File: src/rtl/pipe_fwd_ctrl.sv
// Hazard/forwarding controller beside decode: operands and stall are combinational from tracked stages.
// Tracking entries shift every cycle without backpressure; a stall holds decode and injects a bubble into stage 0.
module pipe_fwd_ctrl #(
  parameter int DEPTH      = 3,
  parameter int DATA_W     = 32,
  parameter int ADDR_W     = 5,
  parameter int LATE_READY = 1,
  parameter int CNT_W      = 16
) (
  input  logic                    clk,
  input  logic                    reset,
  input  logic                    id_valid,
  input  logic                    id_we,
  input  logic [ADDR_W-1:0]       id_dst,
  input  logic                    id_late,
  input  logic [ADDR_W-1:0]       id_src_a,
  input  logic [ADDR_W-1:0]       id_src_b,
  input  logic                    id_use_a,
  input  logic                    id_use_b,
  input  logic [DATA_W-1:0]       rf_a,
  input  logic [DATA_W-1:0]       rf_b,
  input  logic                    flush,
  input  logic [DEPTH*DATA_W-1:0] stage_res,
  output logic [DATA_W-1:0]       opnd_a,
  output logic [DATA_W-1:0]       opnd_b,
  output logic                    stall,
  output logic [DEPTH-1:0]        stage_valid,
  output logic [CNT_W-1:0]        stall_cnt
);

  logic [DEPTH-1:0]  r_v;
  logic [DEPTH-1:0]  r_we;
  logic [DEPTH-1:0]  r_late;
  logic [ADDR_W-1:0] r_dst [DEPTH];
  logic [CNT_W-1:0]  r_cnt;

  logic              w_hit_a, w_hit_b;
  logic              w_wait_a, w_wait_b;
  logic [DATA_W-1:0] w_res_a, w_res_b;
  logic              w_stall;
  logic              w_insert;

  // Scan oldest to youngest so the lowest matching stage is the final winner.
  always_comb begin
    w_hit_a  = 1'b0;
    w_hit_b  = 1'b0;
    w_wait_a = 1'b0;
    w_wait_b = 1'b0;
    w_res_a  = '0;
    w_res_b  = '0;
    for (int k = DEPTH-1; k >= 0; k--) begin
      if (r_v[k] && r_we[k] && (r_dst[k] != '0)) begin
        if (id_use_a && (id_src_a != '0) && (r_dst[k] == id_src_a)) begin
          w_hit_a  = 1'b1;
          w_wait_a = r_late[k] && (k < LATE_READY);
          w_res_a  = stage_res[k*DATA_W +: DATA_W];
        end
        if (id_use_b && (id_src_b != '0) && (r_dst[k] == id_src_b)) begin
          w_hit_b  = 1'b1;
          w_wait_b = r_late[k] && (k < LATE_READY);
          w_res_b  = stage_res[k*DATA_W +: DATA_W];
        end
      end
    end
  end

  assign w_stall  = (w_wait_a || w_wait_b) && id_valid && !flush;
  assign w_insert = id_valid && !w_stall && !flush;

  assign opnd_a      = (w_hit_a && !w_wait_a) ? w_res_a : rf_a;
  assign opnd_b      = (w_hit_b && !w_wait_b) ? w_res_b : rf_b;
  assign stall       = w_stall;
  assign stage_valid = r_v;
  assign stall_cnt   = r_cnt;

  always_ff @(posedge clk) begin
    if (reset) begin
      r_v    <= '0;
      r_we   <= '0;
      r_late <= '0;
      for (int k = 0; k < DEPTH; k++) r_dst[k] <= '0;
      r_cnt  <= '0;
    end else begin
      for (int k = DEPTH-1; k > 0; k--) begin
        r_v[k]    <= r_v[k-1];
        r_we[k]   <= r_we[k-1];
        r_late[k] <= r_late[k-1];
        r_dst[k]  <= r_dst[k-1];
      end
      r_v[0]    <= w_insert;
      r_we[0]   <= id_we;
      r_late[0] <= id_late;
      r_dst[0]  <= id_dst;
      if (w_stall && (r_cnt != '1)) r_cnt <= r_cnt + 1'b1;
    end
  end

endmodule

File: config.mk
export PLATFORM = ihp-sg13g2
export DESIGN_NAME = pipe_fwd_ctrl
export DESIGN_NICKNAME = d
export VERILOG_FILES = /design/src/rtl/pipe_fwd_ctrl.sv
export SDC_FILE = /design/constraint.sdc
export NUM_CORES = 1
export LEC_CHECK = 0
export BUFFER_PORTS_ARGS = -buffer_cell sg13g2_buf_2
export CAP_MARGIN = 20
export CORE_MARGIN = 25
export CORE_UTILIZATION = 43
export DETAILED_ROUTE_END_ITERATION = 12
export GPL_ROUTABILITY_DRIVEN = 0
export PLACE_DENSITY = 0.79
export SETUP_SLACK_MARGIN = 0.02
export SLEW_MARGIN = 10
export SYNTH_ARGS = -nofsm -noshare
export SYNTH_HDL_FRONTEND = slang
export SYNTH_SLANG_ARGS = --single-unit
File: constraint.sdc
create_clock -name clk -period 1.39 [get_ports clk]
set_input_delay 0.0695 -clock clk [delete_from_list [all_inputs] [get_ports clk]]
set_output_delay 0.0695 -clock clk [all_outputs]
set_load 0.01 [all_outputs]
Word level (Yosys, flattened, before mapping)
Memory sizes are Yosys's and may differ from the RTL's.
Index checks and enable logic that the tools add are counted.
{"block": "totals", "reg_bits": 23, "ram_bits": 15, "in_bits": 183, "out_inout_bits": 84, "word_cells": 83, "n_memories": 1}
{"block": "classes", "add_sub_neg": 1, "eq_ne": 7, "mux": 36, "bitwise": 3, "n_reduce_logical": 31}
{"memory": "r_dst", "words": 3, "word_bits": 5, "read_ports": 3, "rd_ports_with_merged_regs": 0, "wr": 3, "line": "34", "source": "logic [ADDR_W-1:0] r_dst [DEPTH];"}
{"operator": "$mux 32", "n": 14}
{"operator": "$eq 5x5->1", "n": 6}
{"operator": "$reduce_bool 5->1", "n": 5}
{"operator": "$logic_and 1x1->1", "n": 21}
{"operator": "$mux 1", "n": 19}
{"operator": "$add 16x1->16 const B", "n": 1}
{"operator": "$ne 16x16->1 const B", "n": 1}
{"operator": "$mux 5", "n": 3}
{"operator": "$logic_not 1->1", "n": 4}
{"operator": "$or 1x1->1", "n": 3}
{"operator": "$logic_or 1x1->1", "n": 1}

Logic depth before layout (Yosys ltp)
Gate-level depths: netlist of run 1.
{"block": "logic_depth", "ltp_word": 11, "ltp_mapped": 9, "ltp_nobuf": 6}

Least setup slack after synthesis of run 1
Ideal clock, no wire load.
{"block": "synth_timing", "kind": "register to register", "start": "mem r_dst[0][0]", "end": "reg r_cnt[6] (netlist: stall_cnt[6])", "setup_ns": 0.118, "arrival_time_ns": 1.225, "required_ns": 1.272, "path_slack_ns": 0.047, "path_stages_with_launch": 9, "n_path_buf": 2, "synth_period_minus_slack_ns": 1.343, "path_cell_list": "dfrbpq_1 -> or2_1 -> a221oi_1 -> nand3_1 -> buf_4 -> a221oi_1 -> buf_2 -> nand4_1 -> mux2_1"}
{"item": "start: declaration", "line": "34"}
{"item": "end signal: assignment", "line": "94", "source": "if (w_stall && (r_cnt != '1)) r_cnt <= r_cnt + 1'b1;"}
{"item": "end: declaration", "line": "35", "source": "logic [CNT_W-1:0] r_cnt;"}

==> results_dict.tcl, run 1 <==
set metrics [dict create \
    via_count 5923 \
    cts.clk_slew.worst_paths_ns 0.04 \
    die_y_um 181 \
    cts_tree "built" \
    hold_class "in2reg" \
    setup_slack_ns -0.382 \
    clkPwrFrac_pct 18.5 \
    finalSetupViolCount 81 \
    internal_power_mw 2.10 \
    arrival_ns 1.70 \
    grt_pass1_wl_mm 43.0 \
    drive_gt1_share_pct 42.2 \
    startpoint "r_dst[0][13]" \
    core_mm2 0.0168 \
    p_per_area_mw_per_mm2 215 \
    slew_headroom_pct 89.6 \
    dpl.hpwl_mm 24.6 \
    startpoint_type "flip-flop" \
    ys_seq_elements 38 \
    first_pass_iters 5 \
    hold_depth 2 \
    r2r_start "r_dst[0][0]" \
    min_from "reset" \
    yosys_warnings 2 \
    initial_core_util_pct 44.3 \
    synthCells 552 \
    whs_endpoint "stall_cnt[11]" \
    worstReg2RegEnd "stall_cnt[2]" \
    fin_crit_sh_pct 128 \
    critical_path_class "reg2out" \
    drtIter0Drc 450 \
    clk_latency_ns 0.22 \
    synth_cell_types 29 \
    required_ns 1.32 \
    synth.cell_area_mm2 0.00743 \
    cp_max_fo 4 \
    viasPerCell 6.11 \
    grt_antenna_before_repair 0 \
    num_io_pins 267 \
    p_seq_share_pct 57.1 \
    post_synth.cell_area_avg_um2 13.5 \
    clock_skew_ns 0.00639 \
    cp-end-kind "output port" \
    grt-ovfl-total 0 \
    max_cap_violations 0 \
    mostFrequentLayoutCells "buf_2, inv_1, a221oi_1, buf_1, mux2_1" \
    wire_per_inst_um 31.5 \
    die_area_mm2 0.0329 \
    synth_sequential_area_ratio_pct 25.1 \
    fmax_mhz 564 \
    violations "negative setup slack" \
    ff2ff_path_depth 10 \
    die_w_um 181 \
    p_leak_nw 392 \
    cts_inserted_buffers 9 \
    area_growth_syn_to_layout_pct 67.6 \
    switchingPower_mw 0.570 \
    final_common_cell "buf_2" \
    p_sw_share_pct 21.3 \
    outcome "finished, violations left" \
    ir_drop_mv 4.30 \
    hold_viol_final 0 \
    first_global_vias 5633 \
    portBuffers 266 \
    ant_nets 0 \
    dp_slack_ns -0.165 \
    grt_max_degree 9 \
    ff2ff_setup_slack_ns -0.22 \
    taps 0 \
    worst_pin_slew_ns 0.260 \
    synth_flop_cell "dfrbpq_1" \
    drc_errors 0 \
    nets 1152 \
    htree_num_levels 3 \
    maxSlewViolCount 0 \
    drv_fanout 0 \
    globalRouteTotalUtil_pct 11.5 \
    cts.sinks 38 \
    period_minus_slack_ns 1.77 \
    rows 34 \
    clk_path_buf_depth 2 \
    wl_mm 30.5 \
    root_buffer "buf_4" \
    combPwrFrac_pct 24.4 \
    rsz0062_at_grt "true" \
    final_core_util_pct 74.2 \
    antenna_cells 0 \
]
==> final cells by class <==
cell class                 instances  area, µm²
timing repair buffer             419       4780
inverter                          74        403
tie                               38        276
clock inverter                     2       10.9
fill                             716       4330
multi-input combinational        389       4960
sequential                        38       1890
clock buffer                       9        131
==> cells in the mapped netlist (5+ instances only) <==
| cell type | number | area, µm² |
|---|---|---|
| buf_2 | 24 | 218 |
| a221oi_1 | 71 | 1030 |
| nor4_1 | 6 | 65.3 |
| nand4_1 | 6 | 65.3 |
| nor2b_1 | 23 | 209 |
| nand3_1 | 11 | 99.8 |
| mux2_1 | 68 | 1230 |
| a21oi_1 | 44 | 399 |
| xor2_1 | 20 | 290 |
| and4_1 | 6 | 87.1 |
| nor3_1 | 5 | 45.4 |
| xnor2_1 | 16 | 232 |
| buf_1 | 25 | 181 |
| nand2_1 | 10 | 72.6 |
| nor2_1 | 49 | 356 |
| dfrbpq_1 | 38 | 1860 |
| and2_1 | 37 | 336 |
| inv_1 | 74 | 403 |
==> logic make-up (layout without fill, tap and decap cells) <==
logic type | count (synthesis) | count (layout) | share of synthesized area (%)
buffers and inverters | 124 | 504 | 11.0
other | 1 | 38 | 0.0977
XOR/XNOR | 36 | 36 | 7.04
flip-flops | 38 | 38 | 25.1
multiplexers | 68 | 68 | 16.6
AO/OA/AOI/OAI | 121 | 121 | 20.2
AND/OR/NAND/NOR | 164 | 164 | 20.0
==> flip-flops by register name, indices dropped and copies added, names as in the netlist <==
register,cells
r_late,1
stage_valid,3
r_dst,15
stall_cnt,16
r_we,3
==> timing repair <==
action                     in CTS  in global routing
pin swaps                      50                 33
setup buffers                  25                  4
hold buffers                    6                  1
gates resized for setup        94                 30
hold endpoints to repair        6                  1
setup endpoints to repair      80                 82
==> stage by stage <==
stage	power (mW)	cell area [µm²]	std cells	hold slack [ns]	setup TNS, ns
final	2.67	12400	969	0.0316	-22.54
after global routing	2.77	12400	969	0.0191	-33.21
after CTS	2.65	12100	964	0.000658	-19.70
after detailed placement	2.13	11000	924	0.224	-8.61
after global placement	2.11	11000	924	0.222	-5.75
after floorplan	1.79	7690	589	0.160	0
==> metal layers <==
metal   part of all wire [%]  wire length, µm  up-vias  GRT usage (%)
Metal1                     -                -     2779              -
Metal3                    44            13500      348           18.0
Metal5                0.0033                1        -              0
Metal4                   6.8             2070        2          0.483
Metal2                    49            14900     2794           28.9
==> worst max-delay path: stages (launching register included) <==
cell,delay (ns)
dfrbpq_2,0.20
xnor2_1,0.11
nand3_1,0.12
nor4_2,0.21
buf_1,0.11
nor2_1,0.03
mux2_2,0.16
buf_8,0.09
buf_1,0.06
a221oi_1,0.22
buf_2,0.15
==> worst max-delay path by stage <==
stage                               to  slack, ns  depth (start not counted)
after floorplan           stall_cnt[6]       0.05                          8
after global placement       opnd_b[8]      -0.13                         10
after detailed placement    opnd_b[25]      -0.17                          9
after CTS                   opnd_a[10]      -0.31                          9
after global routing        opnd_a[10]      -0.51                         10
final                        opnd_a[2]      -0.38                         10
==> power groups by stage <==
stage / Clock, mW / Combinational [mW] / Sequential, mW
2_1_floorplan: 0 / 0.261 / 1.53
5_1_grt: 0.550 / 0.697 / 1.52
3_5_place_dp: 0 / 0.596 / 1.53
3_3_place_gp: 0 / 0.573 / 1.53
6_report: 0.495 / 0.651 / 1.52
4_1_cts: 0.500 / 0.622 / 1.52
No activity file was read; power rests on OpenSTA's default activity.
==> run 2, diff against run 1 <==
--- a/config.mk
+++ b/config.mk
@@ -8,10 +8,10 @@
 export BUFFER_PORTS_ARGS = -buffer_cell sg13g2_buf_2
 export CAP_MARGIN = 20
 export CORE_MARGIN = 25
-export CORE_UTILIZATION = 43
+export CORE_UTILIZATION = 44
+export CTS_BUF_LIST = sg13g2_buf_2 sg13g2_buf_4 sg13g2_buf_8
 export DETAILED_ROUTE_END_ITERATION = 12
-export GPL_ROUTABILITY_DRIVEN = 0
-export PLACE_DENSITY = 0.79
+export PLACE_DENSITY = 0.81
 export SETUP_SLACK_MARGIN = 0.02
 export SLEW_MARGIN = 10
 export SYNTH_ARGS = -nofsm -noshare
==> results_dict.tcl, run 2 (same netlist as run 1, synthesis figures left out) <==
set metrics [dict create \
    cp_slowest_cell "dfrbpq_2" \
    antenna_cells 0 \
    mostFrequentLayoutCells "buf_2, inv_1, a221oi_1" \
    rsz0062_at_grt "true" \
    taps 0 \
    die_w_um 180 \
    use_metal3_pct 17.1 \
    hold_ws_ns 0.0524 \
    critical_path_class "reg2out" \
    cts.sinks 38 \
    worst_pin_slew_ns 0.222 \
    clk_path_buf_depth 2 \
    gp_congestion 0.639 \
    die_y_um 180 \
    cp-end-kind "output port" \
    p_total_mw 2.65 \
    finalInstanceArea_mm2 0.0122 \
    first_pass_iters 5 \
    setup_slack_ns -0.403 \
    ir_drop_mv 7.39 \
    grt-ovfl-total 0 \
    first_global_vias 5541 \
    finalSetupViolCount 78 \
    initial_core_util_pct 46.1 \
    maxSlewViolCount 0 \
    cts.clk_slew.worst_paths_ns 0.04 \
    fin_tns_setup_ns -21.11 \
    final_core_util_pct 75.6 \
    grtUsagemetal4_pct 0.410 \
    violations "negative setup slack" \
    root_buffer "buf_4" \
    rows 33 \
    arrival_ns 1.72 \
    wl_mm 29.3 \
    globalRouteTotalUtil_pct 11.1 \
    placed_cells 910 \
    gr-max-usage-layer "Metal2" \
    p_per_area_mw_per_mm2 218 \
    drc_errors 0 \
    drive_gt1_share_pct 42.7 \
    die_area_mm2 0.0324 \
    drv_fanout 0 \
    cts_inserted_buffers 9 \
    cpMostUsedCell "buf_2" \
    largest_reg_flops 16 \
    nets 1143 \
    portBuffers 266 \
    grt_antenna_before_repair 0 \
    crit_chain "buf_8 > xor2_1 > nor3_2 > nand4_1 > buf_2 > buf_8 > buf_2 > a221oi_1 > a21oi_1 > mux2_1 > buf_2" \
    startpoint_type "flip-flop" \
    grt_max_degree 9 \
    period_minus_slack_ns 1.79 \
    slew_headroom_pct 91.2 \
    p_leak_nw 360 \
    htree_num_levels 3 \
    max_cap_violations 0 \
    metal2_usage_pct 28.2 \
    grt_pass1_wl_mm 40.0 \
    fmax_mhz 558 \
    core_mm2 0.0161 \
    num_io_pins 267 \
    area_growth_syn_to_layout_pct 64.0 \
    drtIter0Drc 477 \
    clock_skew_ns 0.00460 \
    required_ns 1.32 \
    ant_nets 0 \
    fin_crit_sh_pct 129 \
    hold_class "in2reg" \
    hold_viol_final 0 \
    instances_no_fill 960 \
    via_count 5667 \
    clk_latency_ns 0.23 \
    outcome "finished, violations left" \
    critical-path-max-stage-delay_ns 0.20 \
    dpl.hpwl_mm 24.1 \
    final_common_cell "buf_2" \
    cp_max_fo 7 \
    wire_per_inst_um 30.5 \
    cts_tree "built" \
    dp_slack_ns -0.159 \
    placed_cell_area_mm2 0.0109 \
    viasPerCell 5.90 \
]
## run 2: cell types whose count changed in the layout (fill, tap and decap cells not counted), sizes merged
cell	change
buf	-9
## run 2: worst max-delay path: cells and delay by family (launching register included)
kind | cells | cell delay (ns)
AOI/OAI and AO/OA | 2 | 0.27
xor gates and xnor gates | 1 | 0.10
buffers and inverters | 5 | 0.49
DFF | 1 | 0.20
muxes | 1 | 0.13
and+or+nand+nor | 2 | 0.30
## run 2: cell type report
cell class / instances / area [µm²]
multi-input cells: 389 / 4900
tie cells: 38 / 276
clock inverters: 2 / 10.9
inverters: 74 / 403
repair buffers: 410 / 4570
fillers: 688 / 3930
flip-flops and latches: 38 / 1880
clock buffers: 9 / 131
## run 2: worst paths after layout
| kind | start | end | slack [ns] | depth (start not counted) |
|---|---|---|---|---|
| worst max-delay path | r_dst[0][6] | opnd_b[15] | -0.40 | 11 |
| worst max register to register | r_dst[0][0] | stall_cnt[7] | -0.09 | 11 |
| worst min register to register | r_we[1] | r_we[2] | 0.30 | 1 |
| worst min-delay path | flush | stage_valid[0] | 0.05 | 4 |
## run 2: per-layer routing
layer	up-vias	wire length, µm
Metal3	271	12900
Metal5	-	0
Metal4	0	1420
Metal2	2633	15000
Metal1	2763	-
## run 2: report_power, final
| part | internal [mW] | total (mW) | switching (mW) |
|---|---|---|---|
| Sequential | 1.51 | 1.52 | 0.0167 |
| Clock | 0.241 | 0.491 | 0.249 |
| Combinational | 0.351 | 0.638 | 0.287 |
| Total | 2.10 | 2.65 | 0.554 |
## run 2: repair_timing
| action | 4_1_cts | 5_1_grt |
|---|---|---|
| pin swaps | 21 | 76 |
| hold buffers | 7 | 0 |
| endpoints found under the setup margin | 80 | 81 |
| setup buffers | 13 | 22 |
| resized for setup | 52 | 62 |
| endpoints found under the hold margin | 7 | 0 |
==> run 3, diff against run 2 <==
--- a/config.mk
+++ b/config.mk
@@ -8,11 +8,10 @@
 export BUFFER_PORTS_ARGS = -buffer_cell sg13g2_buf_2
 export CAP_MARGIN = 20
 export CORE_MARGIN = 25
-export CORE_UTILIZATION = 44
+export CORE_UTILIZATION = 45
 export CTS_BUF_LIST = sg13g2_buf_2 sg13g2_buf_4 sg13g2_buf_8
 export DETAILED_ROUTE_END_ITERATION = 12
-export PLACE_DENSITY = 0.81
-export SETUP_SLACK_MARGIN = 0.02
+export PLACE_DENSITY = 0.79
 export SLEW_MARGIN = 10
 export SYNTH_ARGS = -nofsm -noshare
 export SYNTH_HDL_FRONTEND = slang
==> constraint.sdc (replaced) <==
create_clock -name clk -period 1.77 [get_ports clk]
set_input_delay 0.0885 -clock clk [delete_from_list [all_inputs] [get_ports clk]]
set_output_delay 0.0885 -clock clk [all_outputs]
set_load 0.01 [all_outputs]
==> results_dict.tcl, run 3 (same netlist as run 1, synthesis figures left out) <==
set metrics [dict create \
    outcome "finished clean" \
    critical_path_class "reg2out" \
    first_global_vias 5156 \
    cp-end-kind "output port" \
    taps 0 \
    initial_core_util_pct 46.6 \
    finalSetupViolCount 0 \
    dpl.hpwl_mm 23.3 \
    globalRouteTotalUtil_pct 10.6 \
    critical-path-max-stage-delay_ns 0.23 \
    grt-ovfl-total 0 \
    wl_mm 27.1 \
    mostFrequentLayoutCells "buf_2, inv_1, a221oi_1" \
    largest_reg_flops 16 \
    area_growth_syn_to_layout_pct 50.1 \
    via_count 5275 \
    startpoint_type "flip-flop" \
    cts_inserted_buffers 9 \
    drv_fanout 0 \
    final_core_util_pct 70.0 \
    grt_antenna_before_repair 0 \
    hold_viol_final 0 \
    die_y_um 178 \
    root_buffer "buf_4" \
    portBuffers 266 \
    crit_family "simple AND/OR/NAND/NOR gates" \
    die_area_mm2 0.0318 \
    finalInstanceArea_mm2 0.0111 \
    viasPerCell 5.75 \
    fmax_mhz 590 \
    slew_headroom_pct 90.3 \
    clk_path_buf_depth 2 \
    p_per_area_mw_per_mm2 184 \
    cts_tree "built" \
    final_common_cell "buf_2" \
    nets 1100 \
    die_w_um 178 \
    placed_cell_area_mm2 0.0102 \
    top_layer "Metal4" \
    p_total_mw 2.05 \
    ir_drop_mv 4.40 \
    grt_max_degree 9 \
    maxSlewViolCount 0 \
    wl_metal4_um 897 \
    routedLengthmetal2_mm 13.9 \
    grt_pass1_wl_mm 37.7 \
    max_cap_violations 0 \
    crit_chain "xor2_1 > nor3_2 > and4_2 > nor2_1 > mux2_2 > buf_8 > buf_8 > a221oi_1 > buf_2" \
    p_leak_nw 383 \
    cts.clk_slew.worst_paths_ns 0.04 \
    drc_errors 0 \
    fin_crit_sh_pct 95.8 \
    critPathBufInv 3 \
    hold_class "in2reg" \
    num_io_pins 267 \
    clock_skew_ns 0.00482 \
    required_ns 1.68 \
    fin_tns_setup_ns 0 \
    drtIter0Drc 359 \
    cp_max_fo 6 \
    core_mm2 0.0159 \
    rsz0062_at_grt "true" \
    hold_ws_ns 0.0175 \
    drive_gt1_share_pct 39.3 \
    gp_congestion 0.662 \
    metal3WireLength_mm 12.3 \
    cts.sinks 38 \
    period_minus_slack_ns 1.70 \
    rows 33 \
    antenna_cells 0 \
    wire_per_inst_um 29.6 \
    worst_pin_slew_ns 0.243 \
    cp_slowest_cell "and4_2" \
    htree_num_levels 3 \
    clk_latency_ns 0.22 \
    arrival_ns 1.61 \
    cpMostUsedCell "buf_8" \
    ant_nets 0 \
    first_pass_iters 5 \
]
[run 3: changes by cell type in the layout (fill, tap and decap cells not counted), sizes merged]
cell,before,now
dlygate4sd3,7,3
buf,412,373
[run 3: power by group]
group / total, mW / switching [mW] / internal (mW)
Combinational: 0.479 / 0.215 / 0.264
Sequential: 1.20 / 0.0129 / 1.18
Clock: 0.379 / 0.189 / 0.189
[run 3: per-layer routing]
layer   up-vias  global-route usage [%]
Metal3      164                    16.8
Metal5        -                       0
Metal2     2443                    26.6
Metal4        0                   0.344
Metal1     2668                       -
[run 3: through the flow]
step,std cells,worst slack [ns]
finish,917,0.0749
global route,917,-0.0462
CTS,887,0.000661
detailed placement,872,0.0769
global placement,872,0.131
floorplan,589,0.427
[run 3: final cells by class]
type | count | area (µm²)
tie | 38 | 276
clock inverter | 2 | 10.9
sequential | 38 | 1880
fill | 779 | 4780
multi-input combinational | 389 | 4820
clock buffer | 9 | 131
inverter | 74 | 405
timing repair buffer | 367 | 3630
[run 3: worst reg2reg max path, stage delays in order, from the launching register on]
cell	delay (ns)
dfrbpq_2	0.20
xor2_1	0.12
nor4_2	0.20
buf_1	0.12
nand3_1	0.14
buf_1	0.18
a21oi_1	0.24
and4_1	0.21
nor3_1	0.04
[run 3: timing repair]
item,4_1_cts,5_1_grt
setup endpoints to repair,55,62
gates resized for setup,28,71
setup buffers,4,27
hold buffers,0,3
pin swaps,9,44
endpoints found under the hold margin,0,3
[run 3: path summary, 6_finish.rpt]
path	startpoint	to	slack, ns	cells past startpoint
min reg2reg	r_we[0]	r_we[1]	0.27	1
max reg2reg	r_dst[0][3]	stall_cnt[14]	0.21	8
max	r_dst[0][6]	opnd_a[22]	0.07	9
min	id_dst[4]	r_dst[0][4]	0.02	2
